File: config.mk
export PLATFORM = asap7
export DESIGN_NAME = uart_fpga_link
export DESIGN_NICKNAME = d
export VERILOG_FILES = /design/src/rtl/uart_fpga_pkg.sv /design/src/rtl/uart_fpga_rx_core.sv /design/src/rtl/uart_fpga_link.sv
export SDC_FILE = /design/constraint.sdc
export NUM_CORES = 1
export LEC_CHECK = 0
export BUFFER_PORTS_ARGS = -buffer_cell BUFx2_ASAP7_75t_R
export CORE_UTILIZATION = 30
export CORNER = TC
export DETAILED_ROUTE_END_ITERATION = 12
export PLACE_DENSITY = 0.47
export SLEW_MARGIN = 15
export SYNTH_ARGS = -nofsm -noshare
export SYNTH_HDL_FRONTEND = slang
export SYNTH_SLANG_ARGS = --single-unit
File: constraint.sdc
# times in ps, capacitances in fF
create_clock -name clk -period 600 [get_ports clk]
set_clock_uncertainty 5 [all_clocks]
set_input_delay 120 -clock clk [delete_from_list [all_inputs] [get_ports clk]]
set_output_delay 120 -clock clk [all_outputs]
set_load 10 [all_outputs]
File: src/rtl/uart_fpga_pkg.sv
// uart_fpga_pkg: shared frame-state encoding and serial line constants for the LArPix v3 UART link
package uart_fpga_pkg;
    typedef enum logic [1:0] {IDLE, START, DATA, STOP} frame_state_t;
    localparam logic START_BIT  = 1'b0;
    localparam logic STOP_BIT   = 1'b1;
    localparam int   OVERSAMPLE = 4;
endpackage

File: src/rtl/uart_fpga_rx_core.sv
// uart_fpga_rx_core: receive half, deserialises WIDTH-bit frames from PISO and holds the payload
//   clk, reset_n       : clock, async active-low reset
//   rx_in              : serial input, idle high
//   v3_mode            : 1 = one bit per clk, 0 = one bit per OVERSAMPLE clks
//   uld_rx_data        : host unload strobe, sets rx_empty
//   rx_data            : received payload bits [WIDTH-2:0]
//   rx_empty           : no unread word
//   parity_error       : held word failed odd parity
module uart_fpga_rx_core
    import uart_fpga_pkg::*;
#(
    parameter int WIDTH = 64
) (
    input  logic             clk,
    input  logic             reset_n,
    input  logic             rx_in,
    input  logic             v3_mode,
    input  logic             uld_rx_data,
    output logic [WIDTH-2:0] rx_data,
    output logic             rx_empty,
    output logic             parity_error
);
    localparam int CW = $clog2(WIDTH);
    localparam int PW = $clog2(OVERSAMPLE);
    frame_state_t     state, state_n;
    logic [1:0]       sync;
    logic [CW-1:0]    cnt, cnt_n;
    logic [PW-1:0]    ph, ph_n;
    logic [WIDTH-1:0] sreg, sreg_n;
    logic             rx_s, sample, done;
    assign rx_s   = sync[1];
    // In oversampled mode ph is zeroed on the 2nd clock of the start cell, so
    // reaching OVERSAMPLE-1 lands on the 2nd clock of every following cell.
    assign sample = v3_mode || ph == PW'(OVERSAMPLE - 1);
    always_comb begin
        state_n = state;
        cnt_n   = cnt;
        ph_n    = sample ? '0 : ph + 1'b1;
        sreg_n  = sreg;
        done    = 1'b0;
        case (state)
            IDLE: begin
                ph_n  = '0;
                cnt_n = '0;
                if (rx_s == START_BIT) state_n = v3_mode ? DATA : START;
            end
            START: begin
                ph_n    = '0;
                state_n = (rx_s == START_BIT) ? DATA : IDLE;
            end
            DATA: if (sample) begin
                sreg_n = {rx_s, sreg[WIDTH-1:1]};
                cnt_n  = cnt + 1'b1;
                if (cnt == CW'(WIDTH - 1)) state_n = STOP;
            end
            STOP: if (sample) begin
                state_n = IDLE;
                done    = (rx_s == STOP_BIT);
            end
            default: state_n = IDLE;
        endcase
    end
    always_ff @(posedge clk or negedge reset_n) begin
        if (!reset_n) begin
            sync         <= 2'b11;
            state        <= IDLE;
            cnt          <= '0;
            ph           <= '0;
            sreg         <= '0;
            rx_data      <= '0;
            rx_empty     <= 1'b1;
            parity_error <= 1'b0;
        end else begin
            sync  <= {sync[0], rx_in};
            state <= state_n;
            cnt   <= cnt_n;
            ph    <= ph_n;
            sreg  <= sreg_n;
            if (done) begin
                rx_data      <= sreg[WIDTH-2:0];
                parity_error <= ~^sreg;
            end
            // a completing word beats a same-edge unload
            rx_empty <= done ? 1'b0 : uld_rx_data ? 1'b1 : rx_empty;
        end
    end
endmodule

File: src/rtl/uart_fpga_link.sv
// uart_fpga_link: FPGA-side serial link to one LArPix v3 ASIC (transmit FSM here, receive in rx_core)
//   clk, reset_n                     : clock, async active-low reset
//   tx_data, ld_tx_data, tx_enable   : word to send (parity in MSB), load request, enable
//   enable_tx_dynamic_powerdown      : enables tx_powerdown indication
//   tx_dynamic_powerdown_cycles      : idle threshold N, powerdown after N+1 idle clocks
//   tx_out, tx_busy, tx_powerdown    : POSI line, frame in progress, idle indication
//   rx_in, v3_mode, uld_rx_data      : PISO line, bit-rate mode, unload strobe
//   rx_data, rx_empty, parity_error  : held payload and status
module uart_fpga_link
    import uart_fpga_pkg::*;
#(
    parameter int WIDTH = 64
) (
    input  logic             clk,
    input  logic             reset_n,
    input  logic [WIDTH-1:0] tx_data,
    input  logic             ld_tx_data,
    input  logic             tx_enable,
    input  logic             enable_tx_dynamic_powerdown,
    input  logic [2:0]       tx_dynamic_powerdown_cycles,
    output logic             tx_out,
    output logic             tx_busy,
    output logic             tx_powerdown,
    input  logic             rx_in,
    input  logic             v3_mode,
    input  logic             uld_rx_data,
    output logic [WIDTH-2:0] rx_data,
    output logic             rx_empty,
    output logic             parity_error
);
    localparam int CW = $clog2(WIDTH);
    frame_state_t     state, state_n;
    logic [WIDTH-1:0] sreg, sreg_n;
    logic [CW-1:0]    cnt, cnt_n;
    logic [3:0]       idle_cnt;
    logic             out_n, load, last;
    assign load         = ld_tx_data && tx_enable && state == IDLE;
    assign tx_busy      = state != IDLE;
    assign last         = cnt == CW'(WIDTH - 1);
    assign tx_powerdown = enable_tx_dynamic_powerdown && idle_cnt > {1'b0, tx_dynamic_powerdown_cycles};
    // tx_out is registered: out_n is the level for the bit period after this edge
    always_comb begin
        state_n = state;
        sreg_n  = sreg;
        cnt_n   = cnt;
        out_n   = STOP_BIT;
        case (state)
            IDLE: if (load) begin
                state_n = START;
                sreg_n  = tx_data;
                out_n   = START_BIT;
            end
            START: begin
                state_n = DATA;
                cnt_n   = '0;
                out_n   = sreg[0];
            end
            DATA: begin
                state_n = last ? STOP : DATA;
                cnt_n   = cnt + 1'b1;
                sreg_n  = sreg >> 1;
                out_n   = last ? STOP_BIT : sreg[1];
            end
            STOP: state_n = IDLE;
            default: state_n = IDLE;
        endcase
    end
    always_ff @(posedge clk or negedge reset_n) begin
        if (!reset_n) begin
            state    <= IDLE;
            sreg     <= '0;
            cnt      <= '0;
            tx_out   <= STOP_BIT;
            idle_cnt <= '0;
        end else begin
            state    <= state_n;
            sreg     <= sreg_n;
            cnt      <= cnt_n;
            tx_out   <= out_n;
            idle_cnt <= (tx_busy || load) ? '0 : (&idle_cnt ? idle_cnt : idle_cnt + 1'b1);
        end
    end
    uart_fpga_rx_core #(.WIDTH(WIDTH)) u_rx (
        .clk          (clk),
        .reset_n      (reset_n),
        .rx_in        (rx_in),
        .v3_mode      (v3_mode),
        .uld_rx_data  (uld_rx_data),
        .rx_data      (rx_data),
        .rx_empty     (rx_empty),
        .parity_error (parity_error)
    );
endmodule

### Word level (Yosys, flattened, before mapping)

Cells that the tools add are included.
W data, S select, Z words.

| cells by class | value |
|---|---|
| add/subtract/negate cells | 4 |
| order comparisons | 1 |
| eq/ne operators | 15 |
| multiplexer cells | 26 |
| reduce and logical (&&, ||, !) cells | 19 |

Operators with widths:

| operator | number |
|---|---|
| $pmux W64 S2 | 1 |
| $mux W64 | 1 |
| $reduce_xnor A64 Y1 | 1 |
| $pmux W6 S2 | 2 |
| $mux W2 | 9 |
| $pmux W2 S4 | 2 |
| $add A6 B1 Y6 const B | 2 |
| $eq A6 B6 Y1 const B | 2 |
| $eq A2 B2 Y1 const B | 5 |
| $reduce_bool A2 Y1 | 5 |
| $mux W4 | 2 |
| $reduce_and A4 Y1 | 2 |
| $mux W1 | 7 |
| $mux W6 | 1 |
| $ne A2 B1 Y1 const B | 3 |
| $ne A2 B2 Y1 const B | 3 |
| $reduce_and A2 Y1 | 3 |
| $add A4 B1 Y4 const B | 1 |
| $eq A2 B1 Y1 const B | 2 |
| $gt A4 B3 Y1 | 1 |
| $logic_not A2 Y1 | 2 |
| $logic_and A1 B1 Y1 | 3 |
| $pmux W1 S3 | 1 |
| $add A2 B1 Y2 const B | 1 |
| 2 further kinds | 3 |

| storage, ports and cells | value |
|---|---|
| register bits after elaboration | 218 |
| output and inout bits | 68 |
| word-level logic and storage cells | 78 |

### Depth between registers and ports, before layout

Gate-level depths: netlist (run 1).

| depth | value |
|---|---|
| depth after elaboration | 5 |
| depth in mapped cells | 8 |

### Cells and area by module

From an unflattened synthesis (run 1), not the netlist that was laid out.

| second synthesis, totals | value |
|---|---|
| cells, all modules | 1030 |
| area, all modules | 160.030 um2 |

Modules (own cells, without submodules):

| module | instances | cells each | area each (um2) | seq. area each (um2) |
|---|---|---|---|---|
| uart_fpga_rx_core | 1 | 600 | 98.692 | 53.450 |
| uart_fpga_link | 1 | 430 | 61.338 | 29.189 |

### Least setup slack after synthesis (run 1)

Ideal clock, no wire load.

| timing path | value |
|---|---|
| kind | input to output |
| start point | input tx_dynamic_powerdown_cycles[0] |
| end point | output tx_powerdown |
| data arrival time | 244.4 ps |
| data required time | 475.0 ps |
| setup slack | 230.6 ps |
| cell stages on the path | 4 |
| path through | OR2x2 MAJx2 MAJx2 AOI21x1 |

| on the way | value |
|---|---|
| cells in the longest elaborated chain, start to end | 2 |

Ends and longest elaborated chain:

| item | line | text |
|---|---|---|
| start, declared | uart_fpga_link.sv:20 | `input logic [2:0] tx_dynamic_powerdown_cycles,` |
| $gt A4 B3 Y1 | uart_fpga_link.sv:40 | `assign tx_powerdown = enable_tx_dynamic_powerdown && idle_cnt > {1'b0, tx_dynamic_powerdown_cycles};` |
| $logic_and A1 B1 Y1 | uart_fpga_link.sv:40 |  |
| end, declared | uart_fpga_link.sv:23 | `output logic tx_powerdown,` |

Every way passes these cells.

### Worst setup path after layout (run 1)

| timing path | value |
|---|---|
| start point | register idle_cnt[0] |
| end point | output tx_powerdown |

| on the way | value |
|---|---|
| cells in the longest elaborated chain, start to end | 2 |

Ends and longest elaborated chain:

| item | line | text |
|---|---|---|
| start, declared | uart_fpga_link.sv:35 | `logic [3:0] idle_cnt;` |
| start signal, assigned | uart_fpga_link.sv:80 | `idle_cnt <= (tx_busy \|\| load) ? '0 : (&idle_cnt ? idle_cnt : idle_cnt + 1'b1);` |
| $gt A4 B3 Y1 | uart_fpga_link.sv:40 |  |
| $logic_and A1 B1 Y1 | uart_fpga_link.sv:40 |  |

Every way passes these cells.

==> results of run 1 <==
## power groups by stage
stage	clock (mW)	sequential, mW	combinational (mW)
after floorplan	0	0.788	0.954
after global placement	0	0.808	1.09
after detailed placement	0	0.808	1.10
after CTS	0.349	0.799	1.10
after global routing	0.361	0.809	1.15
final	0.339	0.796	1.09
## cells in the final DEF (no fill, tap or decap), drive strengths merged
cell / instances
AO32: 4
AOI211: 2
TIEHI: 218
OA21: 73
AO21: 16
AND2: 66
XOR2: 9
OAI21: 6
AND3: 5
NOR2: 2
OA211: 66
INV: 92
AOI21: 129
NAND2: 134
MAJ: 2
XNOR2: 56
OR3: 12
BUF: 175
DFFASRHQN: 218
AND4: 4
OR4: 2
OR2: 3
CKINVDC: 1
NOR3: 1
AO22: 1
## layer usage
metal	GRT usage [%]	wire length (µm)
M7	0	0
M6	0	0
M5	1.230	79
M4	1.688	221
M3	11.19	1401
M2	14.62	1268
## path summary, 6_finish.rpt
kind	start	to	slack (ps)	depth (start not counted)
max reg2reg	state[0]$_DFFE_PN0P_	sreg[15]$_DFFE_PN0P_	202	5
min reg2reg	u_rx.sync[0]$_DFF_PN1_	u_rx.sync[1]$_DFF_PN1_	38	1
max in group asynchronous	reset_n	u_rx.rx_data[25]$_DFFE_PN0P_	374	3
min in group clk	rx_in	u_rx.sync[0]$_DFF_PN1_	34	1
max	idle_cnt[0]$_DFFE_PN0P_	tx_powerdown	175	5
min	reset_n	sreg[16]$_DFFE_PN0P_	26	1
## metrics by stage
step | area (µm²) | setup WS, ps
after global placement | 177.7 | 208.1
after global routing | 184.3 | 160.6
after detailed placement | 177.7 | 207.5
after floorplan | 166.0 | 230.6
final | 184.3 | 175.3
after CTS | 183.4 | 169.2
## cell families (layout without fill, tap and decap cells)
family,after synthesis,after routing,synth area share (%)
adders and majority gates,2,2,0.1677
AOI/OAI and AO/OA,297,297,21.25
DFF,218,218,52.79
other,1,218,0.02794
xor gates and xnor gates,65,65,7.135
and+or+nand+nor,229,229,13.01
buffers and inverters,147,268,5.617
## state kept, by name (all words and copies together), names as in the netlist
name / cells
idle_cnt: 4
tx_out: 1
u_rx.state: 2
u_rx.rx_data: 63
u_rx.cnt: 6
u_rx.ph: 2
u_rx.sreg: 64
sreg: 64
u_rx.rx_empty: 1
u_rx.sync: 2
state: 2
cnt: 6
u_rx.parity_error: 1
## layout make-up
class | count | area [µm²]
Sequential cell | 218 | 82.64
Tap cell | 168 | 4.899
Fill cell | 2582 | 332.5
Tie cell | 218 | 9.535
Clock buffer | 20 | 5.205
Clock inverter | 3 | 0.4957
Timing Repair Buffer | 155 | 12.55
Multi-Input combinational cell | 593 | 65.06
Inverter | 90 | 3.937
==> results, run 1 <==
- In the synthesized netlist the dominant register cell turns out to be DFFASRHQNx1.
- The number of antenna repair diodes is 0.
- Of all nets on the critical path, the largest fanout is 5.
- After the last flow step, the layout net total stands at roughly 1,400.
- The share of post-route cells with drive strength above 1 is 31.23%.
- Registers are responsible for between 30% and 40% of the overall power.
- The worst hold path belongs to the class input pin to asynchronous set/reset pin.
- In the post-synthesis netlist, the cell with the most instances is DFFASRHQNx1.
- Traced cell by cell, the critical path runs through OR2x2 > MAJx2 > MAJx2 > AOI21x1 > BUFx2.
- Counting along the longest clock path gives a buffer depth of 3.
- Sorting the synthesized cells by area gives the leading types as DFFASRHQNx1, AOI21x1, NAND2x1.
- The number of gates resized after CTS is 0.
- Sorting the synthesized cells by how often they occur yields DFFASRHQNx1, NAND2x1, AOI21x1.
- The number of hold buffers added after CTS was 0.
- The area overhead of the layout relative to synthesis is 17.75%.
- The detail route stage leaves a number of antenna-violating nets equal to 0.
- The critical path is of the flip-flop to output pin type.
- Setup repair after global routing left no endpoint under its margin.
- The largest total area in the synthesized netlist belongs to DFFASRHQNx1.
- Across the run, the number of max-cap violations was 0.
- The H-tree level count is 1.
- After layout, the minimum clock period comes to about 420 ps.
- At the worst endpoint, the required time is approximately 480 ps.
- In the routed layout, each cell is associated on average with a via count of approximately 6.5.
- The tree is rooted in a BUFx8.
- Across all layers, the routed design uses approximately 9,500 vias.
- The number of detailed-route iterations in the first pass is 4.
- For this design the static power due to leakage is between 100 and 150 nW.
- The floorplan row count is 84.
- In this run the count of I/O pins placed on the die edge is about 140.
- Wires add up to around 3000 µm.
- In this run, the combinational gates consume between 40% and 50% of the power.
- The worst hold slack is approximately 26 ps.
- The share of synthesized area in the top cell type comes to roughly 53%.
- The final number of max-transition violations was 0.
- Dividing the detail-routed wire length by the instance count gives just over 2 µm.
- Counting every sink on the clock net gives ~220.
- The combined buffer and inverter count along the critical path is 1.
- The clock latency on the worst-skew pair is 83 ps.
- Each instance of the synthesized netlist takes up on average 0.1632 µm².
- The biggest cell delay along the critical path is ~77 ps.
- The switching part of the total power is between 40% and 50%.
- The initial core utilization is between 30 and 40%.
- Cell internal power was estimated by the tool at around 1.3 mW.
- Per report_power, the clock group accounts for around 15% of the total.
- In the final timing run, aggregate negative setup slack is 0 ps.
- Data on the critical path arrives at its endpoint at ~300 ps.
- The final weighted congestion in routability-driven placement is between 0.5 and 0.6.
- The startpoint class of the critical path is a flip-flop.
- In this run the tool buffered the top-level ports with about 140 buffer cells.
- The post-route DRC violation count is 0.
- After clock tree synthesis, the clock-pin slew on the worst setup and hold paths is around 15 ps.
- The area enclosed by the die boundary is a little over 600 µm².
- The number of storage elements in the synthesis netlist is 218.
- The analysis attributes to net switching a power of between 0.9 and 1 mW.
- IR analysis of the VDD net gives a maximum drop of roughly 3.2 mV.
- The largest net degree at the start of global routing is 127.
- The kind of cell adding the most delay to the critical path is flip-flops.
- The overall die width is 24.84 µm.
- The cell count after placement is roughly 1,400.
- Sequential cells were found to cover around 53% of the synthesized design area.
- The number of failing hold endpoints at the final stage was 0.
- The flow ran to the end, and the final reports show no timing, DRC or antenna violations.
- The normalized max-slew margin is 36.22%.
- Summed over all nets, the half-perimeter wirelength after detailed placement is 1942 µm.
- Once layout is complete, the cells apart from fillers number roughly 1,500.
- Cells fill about 36% of the core in the end.
- For this run, the number of Yosys warnings is 1.
- The number of buffers created by CTS is 15.
- Dividing the final minimum period by the clock period gives a little over two thirds.
- The number of standard cells after synthesis is 959.
- The fraction of registers with async set or reset after synthesis is between 90% and 100%.
- The total grt overflow is 0.
- The completed layout was analyzed and its total power is ~2.2 mW.
- The slowest stage of the critical path is the DFFASRHQNx1 cell.
- The actual slew at the worst max-slew pin is about 200 ps.
- The cell that appears most often on the critical path is MAJx2.
- The post-CTS repair timing setup buffer count is 0.
- In this run, the number of DRC markers left after iteration 0 of detailed routing was between 200 and 300.
- STA classifies the critical path endpoint as an output pin.
- The die span in y is between 20 and 25 µm.
- The area of the mapped netlist is 156.5 µm².
- The timing-limited maximum frequency is 2.355 GHz.
- Global routing used under 10% of the available tracks.
- The power per standard cell area is approximately 12,000 nW/µm².
- The unique cell type count in the Yosys netlist is 31.
- The area of the core is about 520 µm².
- The first-pass GRT wire length is between 4000 and 5000 µm.
- The CTS tree is built.
- Setup violations remaining at the end of the flow were counted as 0.
- The number of global-route vias before repair was about 9,000.
Power figures use the tool's default switching activity.
==> run 2, diff against run 1 <==
clock period = 400 ps   (was 600 ps; I/O delays follow)
==> results, run 2 (synthesis results as in run 1) <==
- The wire length per cell after detailed routing is 2.044 µm (was 2.027 µm).
- The total grt overflow is 0 (unchanged).
- The startpoint class of the critical path is a flip-flop (unchanged).
- The register clock-pin slew on the reported worst setup and hold paths came to 14 ps (was 15 ps).
- The share of post-route cells with drive strength above 1 is 31.65% (was 31.23%).
- The final number of max-transition violations is 0 (unchanged).
- The half-perimeter wire length of the detailed placement result is 2004 µm (was 1942 µm).
- The number of antenna repair diodes is 0 (unchanged).
- The maximum resistive drop on vdd is 4.829 mV (was 3.207 mV).
- The worst hold path class is input pin to asynchronous set/reset pin (unchanged).
- The share of the core filled with cells is 35.62% (was 35.66%).
- The area of the core is 516.8 µm² (unchanged).
- The initial core utilization is 30.29% (unchanged).
- The floorplan row count is 84 (unchanged).
- The minimum clock period is 382.4 ps.
- The number of setup violations in the final report was 0 (unchanged).
- The clock latency on the worst-skew pair is 85 ps (was 83 ps).
- The worst endpoint data arrival time was 297 ps (was 300 ps).
- The actual slew at the worst max-slew pin was 262.1 ps (was 204.1 ps).
- The aggregate routed wire length came to 3011 µm (was 2970 µm).
- The area overhead of the layout relative to synthesis came to 17.62% (was 17.75%).
- The static leakage is 125.8 nW (was 126.1 nW).
- The die span in y was 24.84 µm (unchanged).
- The area enclosed by the die boundary is 617.1 µm² (unchanged).
- The number of failing hold endpoints at the final stage came to 0 (unchanged).
- The DRC violation total after the first TritonRoute iteration is 187 (was 274).
- The sink count of the clock tree is 218 (unchanged).
- The power per standard cell area is 18,030 nW/µm² (was 12,080 nW/µm²).
- The post-route DRC violation count was 0 (unchanged).
- The H-tree level count is 1 (unchanged).
- The number of buffers inserted by port buffering came to 142 (unchanged).
- Static timing analysis puts the maximum clock frequency at between 2 and 3 GHz.
- The final sum of negative setup slack was 0 ps (unchanged).
- The number of cells in the finished layout apart from fillers is 1,473 (was 1,465).
- The required time of the critical path is 315 ps (was 475 ps).
- Result of the run: complete, no violations (unchanged).
- The cell count after placement is 1,448 (was 1,440).
- The buffer type at the clock tree root was BUFx8 (unchanged).
- The number of global-route vias before repair is 9,009 (was 8,869).
- The maximum fanout count along the critical path is 5 (unchanged).
- The critical path class is flip-flop to output pin (unchanged).
- The number of detailed-route iterations in the first pass came to 3 (was 4).
- The fill cell instance count of the final layout is 2,464 (was 2,582).
- The first-pass GRT wire length is 4890 µm (was 4777 µm).
- The overall die width was 24.84 µm (unchanged).
- The max-cap violation count came to 0 (unchanged).
- The number of routed nets with antenna violations is 0 (unchanged).
- The final critical path takes up a little over nine tenths of the cycle.
- Leading cell types in the layout, fill and taps excluded: DFFASRHQNx1, TIEHIx1, BUFx2 (unchanged).
- The layout net count came to 1,374 (was 1,366).
- The endpoint type of the worst setup path was an output pin (unchanged).
- The normalized max-slew margin is 18.09% (was 36.22%).
- The CTS tree is built (unchanged).
- The largest net degree at the start of global routing came to 85 (was 127).
- The number of vias after detailed routing is 9,539 (was 9,473).
- RSZ-0062 raised after global routing: no (unchanged).
- The overall power is 3.319 mW (was 2.226 mW).
- Regs by FF count: sreg: 64 flops, u_rx.sreg: 64 flops, u_rx.rx_data: 63 flops (unchanged).
- The global router's overall resource usage came to 6.001% (was 5.852%).
- The post-detailed-route via-to-cell ratio is 6.476 (was 6.466).
- The I/O pin total was 143 (unchanged).
- The number of buffers created by CTS was 15 (unchanged).
- The final weighted congestion in routability-driven placement is 0.5281 (was 0.5376).
- The maximum clock path buffer count was 3 (unchanged).
run 2: where the power goes:
group	internal, mW	switching [mW]
combinational	0.638	0.998
sequential	1.00	0.189
clock	0.261	0.231
total	1.90	1.42
run 2: metal layers:
layer / GRT usage, % / part of all wire (%) / up-vias / wire (µm)
M1: - / - / 3525 / -
M6: 0 / 0 / 0 / 0
M7: 0 / 0 / - / 0
M3: 11.33 / 46 / 325 / 1396
M5: 1.257 / 3.2 / 0 / 97
M2: 15.07 / 43 / 5605 / 1309
M4: 1.832 / 6.9 / 84 / 207
run 2: what timing repair did:
action	CTS	global route
resized for setup	0	0
hold buffers	1	1
hold endpoints to repair	1	1
setup buffers	0	0
run 2: cell type report:
cell class / instances / area (µm²) / area share, %
clock buffers: 21 / 5.016 / 2.724
clock inverters: 2 / 0.2187 / 0.1188
inverters: 90 / 3.937 / 2.138
multi-input cells: 593 / 65.06 / 35.33
flip-flops and latches: 218 / 82.64 / 44.88
well taps: 168 / 4.899 / 2.661
tie cells: 218 / 9.535 / 5.179
repair buffers: 163 / 12.82 / 6.961
run 2: worst paths after layout:
| check | from | end | slack [ps] | depth (start not counted) |
|---|---|---|---|---|
| max | idle_cnt[0]$_DFFE_PN0P_ | tx_powerdown | 18 | 5 |
| max in group asynchronous | reset_n | u_rx.cnt[4]$_DFFE_PN0P_ | 225 | 3 |
| min | reset_n | sreg[18]$_DFFE_PN0P_ | 1 | 2 |
| max reg2reg | u_rx.state[1]$_DFFE_PN0P_ | u_rx.rx_data[61]$_DFFE_PN0P_ | 58 | 5 |
| min reg2reg | u_rx.sync[0]$_DFF_PN1_ | u_rx.sync[1]$_DFF_PN1_ | 42 | 1 |
| min in group clk | rx_in | u_rx.sync[0]$_DFF_PN1_ | 8 | 2 |
run 2: per-stage QoR:
step,hold WS (ps),instance area (µm²),worst slack (ps)
5_1_grt,0.03634,184.1,4.584
2_1_floorplan,41.63,166.0,110.6
3_5_place_dp,42.72,178.7,81.06
4_1_cts,2.556,184.0,12.26
3_3_place_gp,42.19,178.7,82.95
6_report,1.450,184.1,17.56
run 2: critical path: stages, from the launching register on:
cell         delay [ps]
DFFASRHQNx1          73
OR2x2                33
MAJx2                28
MAJx2                28
AOI21x1              12
BUFx2                40
==> run 3, diff against run 2 <==
CORE_UTILIZATION = 59   (was 30)
PLACE_DENSITY = 0.8   (was 0.47)
==> results, run 3 (synthesis results as in run 1) <==
- The number of buffers created by CTS came to 26 (was 15).
- The overall die width is 18.29 µm (was 24.84 µm).
- The power per standard cell area is 18,280 nW/µm² (was 18,030 nW/µm²).
- The combined buffer and inverter count along the critical path is 1 (unchanged).
- The number of setup violations in the final report came to 0 (unchanged).
- RSZ-0062 raised after global routing: no (unchanged).
- The CTS tree is built (unchanged).
- The I/O pin total came to 143 (unchanged).
- The total length of routed M4 wires is 265 µm (was 207 µm).
- The area enclosed by the die boundary is 334.5 µm² (was 617.1 µm²).
- The minimum clock period is 379.4 ps (was 382.4 ps).
- The fill cell instance count of the final layout came to 1,350 (was 2,464).
- The actual slew at the worst max-slew pin was 155.1 ps (was 262.1 ps).
- The worst hold path was traced through 3 stages.
- For hold timing, the worst endpoint is u_rx.sync[0]$_DFF_PN1_.
- The max-cap violation count was 0 (unchanged).
- The area overhead of the layout relative to synthesis is 18.42% (was 17.62%).
- The floorplan row count is 60 (was 84).
- The startpoint class of the critical path is a flip-flop (unchanged).
- The switching part of the total power is 41.35% (was 42.71%).
- The wire length per cell after detailed routing came to 1.801 µm (was 2.044 µm).
- The number of gates resized after CTS was 0 (unchanged).
- The biggest cell delay along the critical path came to 78 ps (was 73 ps).
- The final clock period utilization by the worst path was 94.84% (was 95.61%).
- The kind of cell adding the most delay to the critical path is flip-flops (unchanged).
- The register clock-pin slew on the reported worst setup and hold paths is 16 ps (was 14 ps).
- The M3 wire length is 1290 µm (was 1396 µm).
- The first-pass GRT wire length is 4363 µm (was 4890 µm).
- The normalized max-slew margin was 51.54% (was 18.09%).
- The sink count of the clock tree is 218 (unchanged).
- The maximum fanout count along the critical path is 6 (was 5).
- The total grt overflow is 0 (unchanged).
- The share of the core filled with cells is 70.40% (was 35.62%).
- The area of the core came to 263.3 µm² (was 516.8 µm²).
- The combinational cell fraction of total power is 48.0% (was 49.3%).
- The final sum of negative setup slack came to 0 ps (unchanged).
- The wire length the detailed router placed on M2 was 973 µm (was 1309 µm).
- The timing-limited maximum frequency is 2.636 GHz (was 2.615 GHz).
- The logic depth of the worst path, buffers included is 4 (was 5).
- The number of buffers inserted by port buffering is 142 (unchanged).
- The aggregate routed wire length was 2618 µm (was 3011 µm).
- The library cell appearing most often on the critical path was MAJx2 (unchanged).
- The startpoint of the lowest-slack register-to-register path is state[1]$_DFFE_PN0P_ (was u_rx.state[1]$_DFFE_PN0P_).
- The half-perimeter wire length of the detailed placement result came to 1821 µm (was 2004 µm).
- The number of detailed-route iterations in the first pass came to 4 (was 3).
- The layout net count was 1,390 (was 1,374).
- The global router's overall resource usage is 9.442% (was 6.001%).
- The worst endpoint data arrival time was 294 ps (was 297 ps).
- The area of the multi-input gates is 65.06 µm² (unchanged).
- The buffer type at the clock tree root was BUFx4 (was BUFx8).
- The cell-internal power came to 1.987 mW (was 1.901 mW).
- Leading cell types in the layout, fill and taps excluded: DFFASRHQNx1, TIEHIx1, BUFx2 (unchanged).
- Regs by FF count: sreg: 64 flops, u_rx.sreg: 64 flops, u_rx.rx_data: 63 flops (unchanged).
- The maximum clock path buffer count is 3 (unchanged).
- The required time of the critical path came to 315 ps (about the same).
- The die span in y was 18.29 µm (was 24.84 µm).
- The power spent charging and discharging nets is 1.401 mW (was 1.418 mW).
- The capture point of the worst reg-to-reg path was sreg[27]$_DFFE_PN0P_ (was u_rx.rx_data[61]$_DFFE_PN0P_).
- The post-detailed-route via-to-cell ratio is 6.607 (was 6.476).
- The number of routed nets with antenna violations came to 0 (unchanged).
- The endpoint type of the worst setup path is an output pin (unchanged).
- The overall power was 3.388 mW (was 3.319 mW).
- The startpoint identified for the worst hold timing path is rx_in.
- The initial core utilization came to 59.45% (was 30.29%).
- The clock latency on the worst-skew pair was 99 ps (was 85 ps).
- The setup slack on the worst flop-to-flop path is 52 ps (was 58 ps).
- The final weighted congestion in routability-driven placement came to 0.5616 (was 0.5281).
- The number of vias after detailed routing came to 9,607 (was 9,539).
- The critical path class is flip-flop to output pin (unchanged).
- The register cell area after layout is 82.64 µm² (unchanged).
- The cell at the slowest stage of the critical path is DFFASRHQNx1 (unchanged).
- The post-route DRC violation count was 0 (unchanged).
- The largest net degree at the start of global routing is 68 (was 85).
- The share of post-route cells with drive strength above 1 is 33.13% (was 31.65%).
- The number of antenna repair diodes was 0 (unchanged).
- The number of global-route vias before repair came to 8,954 (was 9,009).
- The number of cells on the worst reg-to-reg path is 6 (was 5).
- The static leakage is 128.4 nW (was 125.8 nW).
- The number of failing hold endpoints at the final stage came to 0 (unchanged).
- The DRC violation total after the first TritonRoute iteration came to 411 (was 187).
- Cell-by-cell listing of the critical path: MAJx2 > MAJx2 > AOI21x1 > BUFx2 (was OR2x2 > MAJx2 > MAJx2 > AOI21x1 > BUFx2).
- The sequential group share of total power is 35.3% (was 35.9%).
- The maximum resistive drop on vdd was 9.964 mV (was 4.829 mV).
- The H-tree level count is 1 (unchanged).
- Result of the run: complete, no violations (unchanged).
- The power share of the clock group is 16.7% (was 14.8%).
- The final number of max-transition violations is 0 (unchanged).
- The worst hold path class is input pin to flip-flop (was input pin to asynchronous set/reset pin).
-- run 3: cell types whose count changed in the layout (fill, tap and decap cells not counted), moves of 3 or more --
cell,change
BUFx8,+29
BUFx16f,-12
BUFx2,+10
BUFx3,-3
BUFx4,+3
-- run 3: worst max-delay path by stage --
stage                                       to                      startpoint
after floorplan                   tx_powerdown  tx_dynamic_powerdown_cycles[0]
after global placement    sreg[39]$_DFFE_PN0P_            state[1]$_DFFE_PN0P_
after detailed placement  sreg[17]$_DFFE_PN0P_            state[1]$_DFFE_PN0P_
after CTS                         tx_powerdown         idle_cnt[1]$_DFFE_PN0P_
after global routing              tx_powerdown         idle_cnt[1]$_DFFE_PN0P_
final                             tx_powerdown         idle_cnt[1]$_DFFE_PN0P_
-- run 3: tightest hold or removal path: stages --
cell	delay, ps
BUFx2	15
BUFx2	17
BUFx2	17
-- run 3: what timing repair did --
action,in CTS,in global routing
hold endpoints to repair,67,9
endpoints found under the setup margin,1,0
hold buffers,7,1
setup buffers,1,0
-- run 3: per-stage QoR --
stage | hold slack (ps) | instance area, µm² | instances | setup slack (ps)
2_1_floorplan | 41.63 | 166.0 | 1176 | 110.6
3_3_place_gp | 42.09 | 177.3 | 1398 | 63.78
3_5_place_dp | 42.58 | 177.3 | 1398 | 56.84
4_1_cts | 0.1795 | 185.3 | 1453 | 16.80
5_1_grt | 2.536 | 185.4 | 1454 | 8.369
6_report | 10.63 | 185.4 | 1454 | 20.62
-- run 3: power by group through the flow --
| stage | clock network, mW | logic, mW | registers [mW] |
|---|---|---|---|
| finish | 0.566 | 1.63 | 1.20 |
| global route | 0.596 | 1.70 | 1.21 |
| CTS | 0.572 | 1.64 | 1.20 |
| detailed placement | 0 | 1.63 | 1.21 |
| global placement | 0 | 1.62 | 1.21 |
| floorplan | 0 | 1.43 | 1.18 |
-- run 3: layout make-up --
| cell class | count | area share (%) |
|---|---|---|
| repair buffers | 168 | 7.197 |
| flip-flops and latches | 218 | 44.58 |
| clock buffers | 46 | 3.925 |
| tie cells | 218 | 5.144 |
| well taps | 120 | 1.888 |
| inverters | 90 | 2.124 |
| clock inverters | 1 | 0.04719 |
| multi-input cells | 593 | 35.10 |
-- run 3: metal layers --
metal	GRT usage, %	up-vias	share of wire [%]
M7	0	-	0
M6	0	0	0
M5	2.168	0	3.4
M4	2.317	105	10
M3	18.23	553	49
M2	24.14	5381	37
M1	-	3568	-
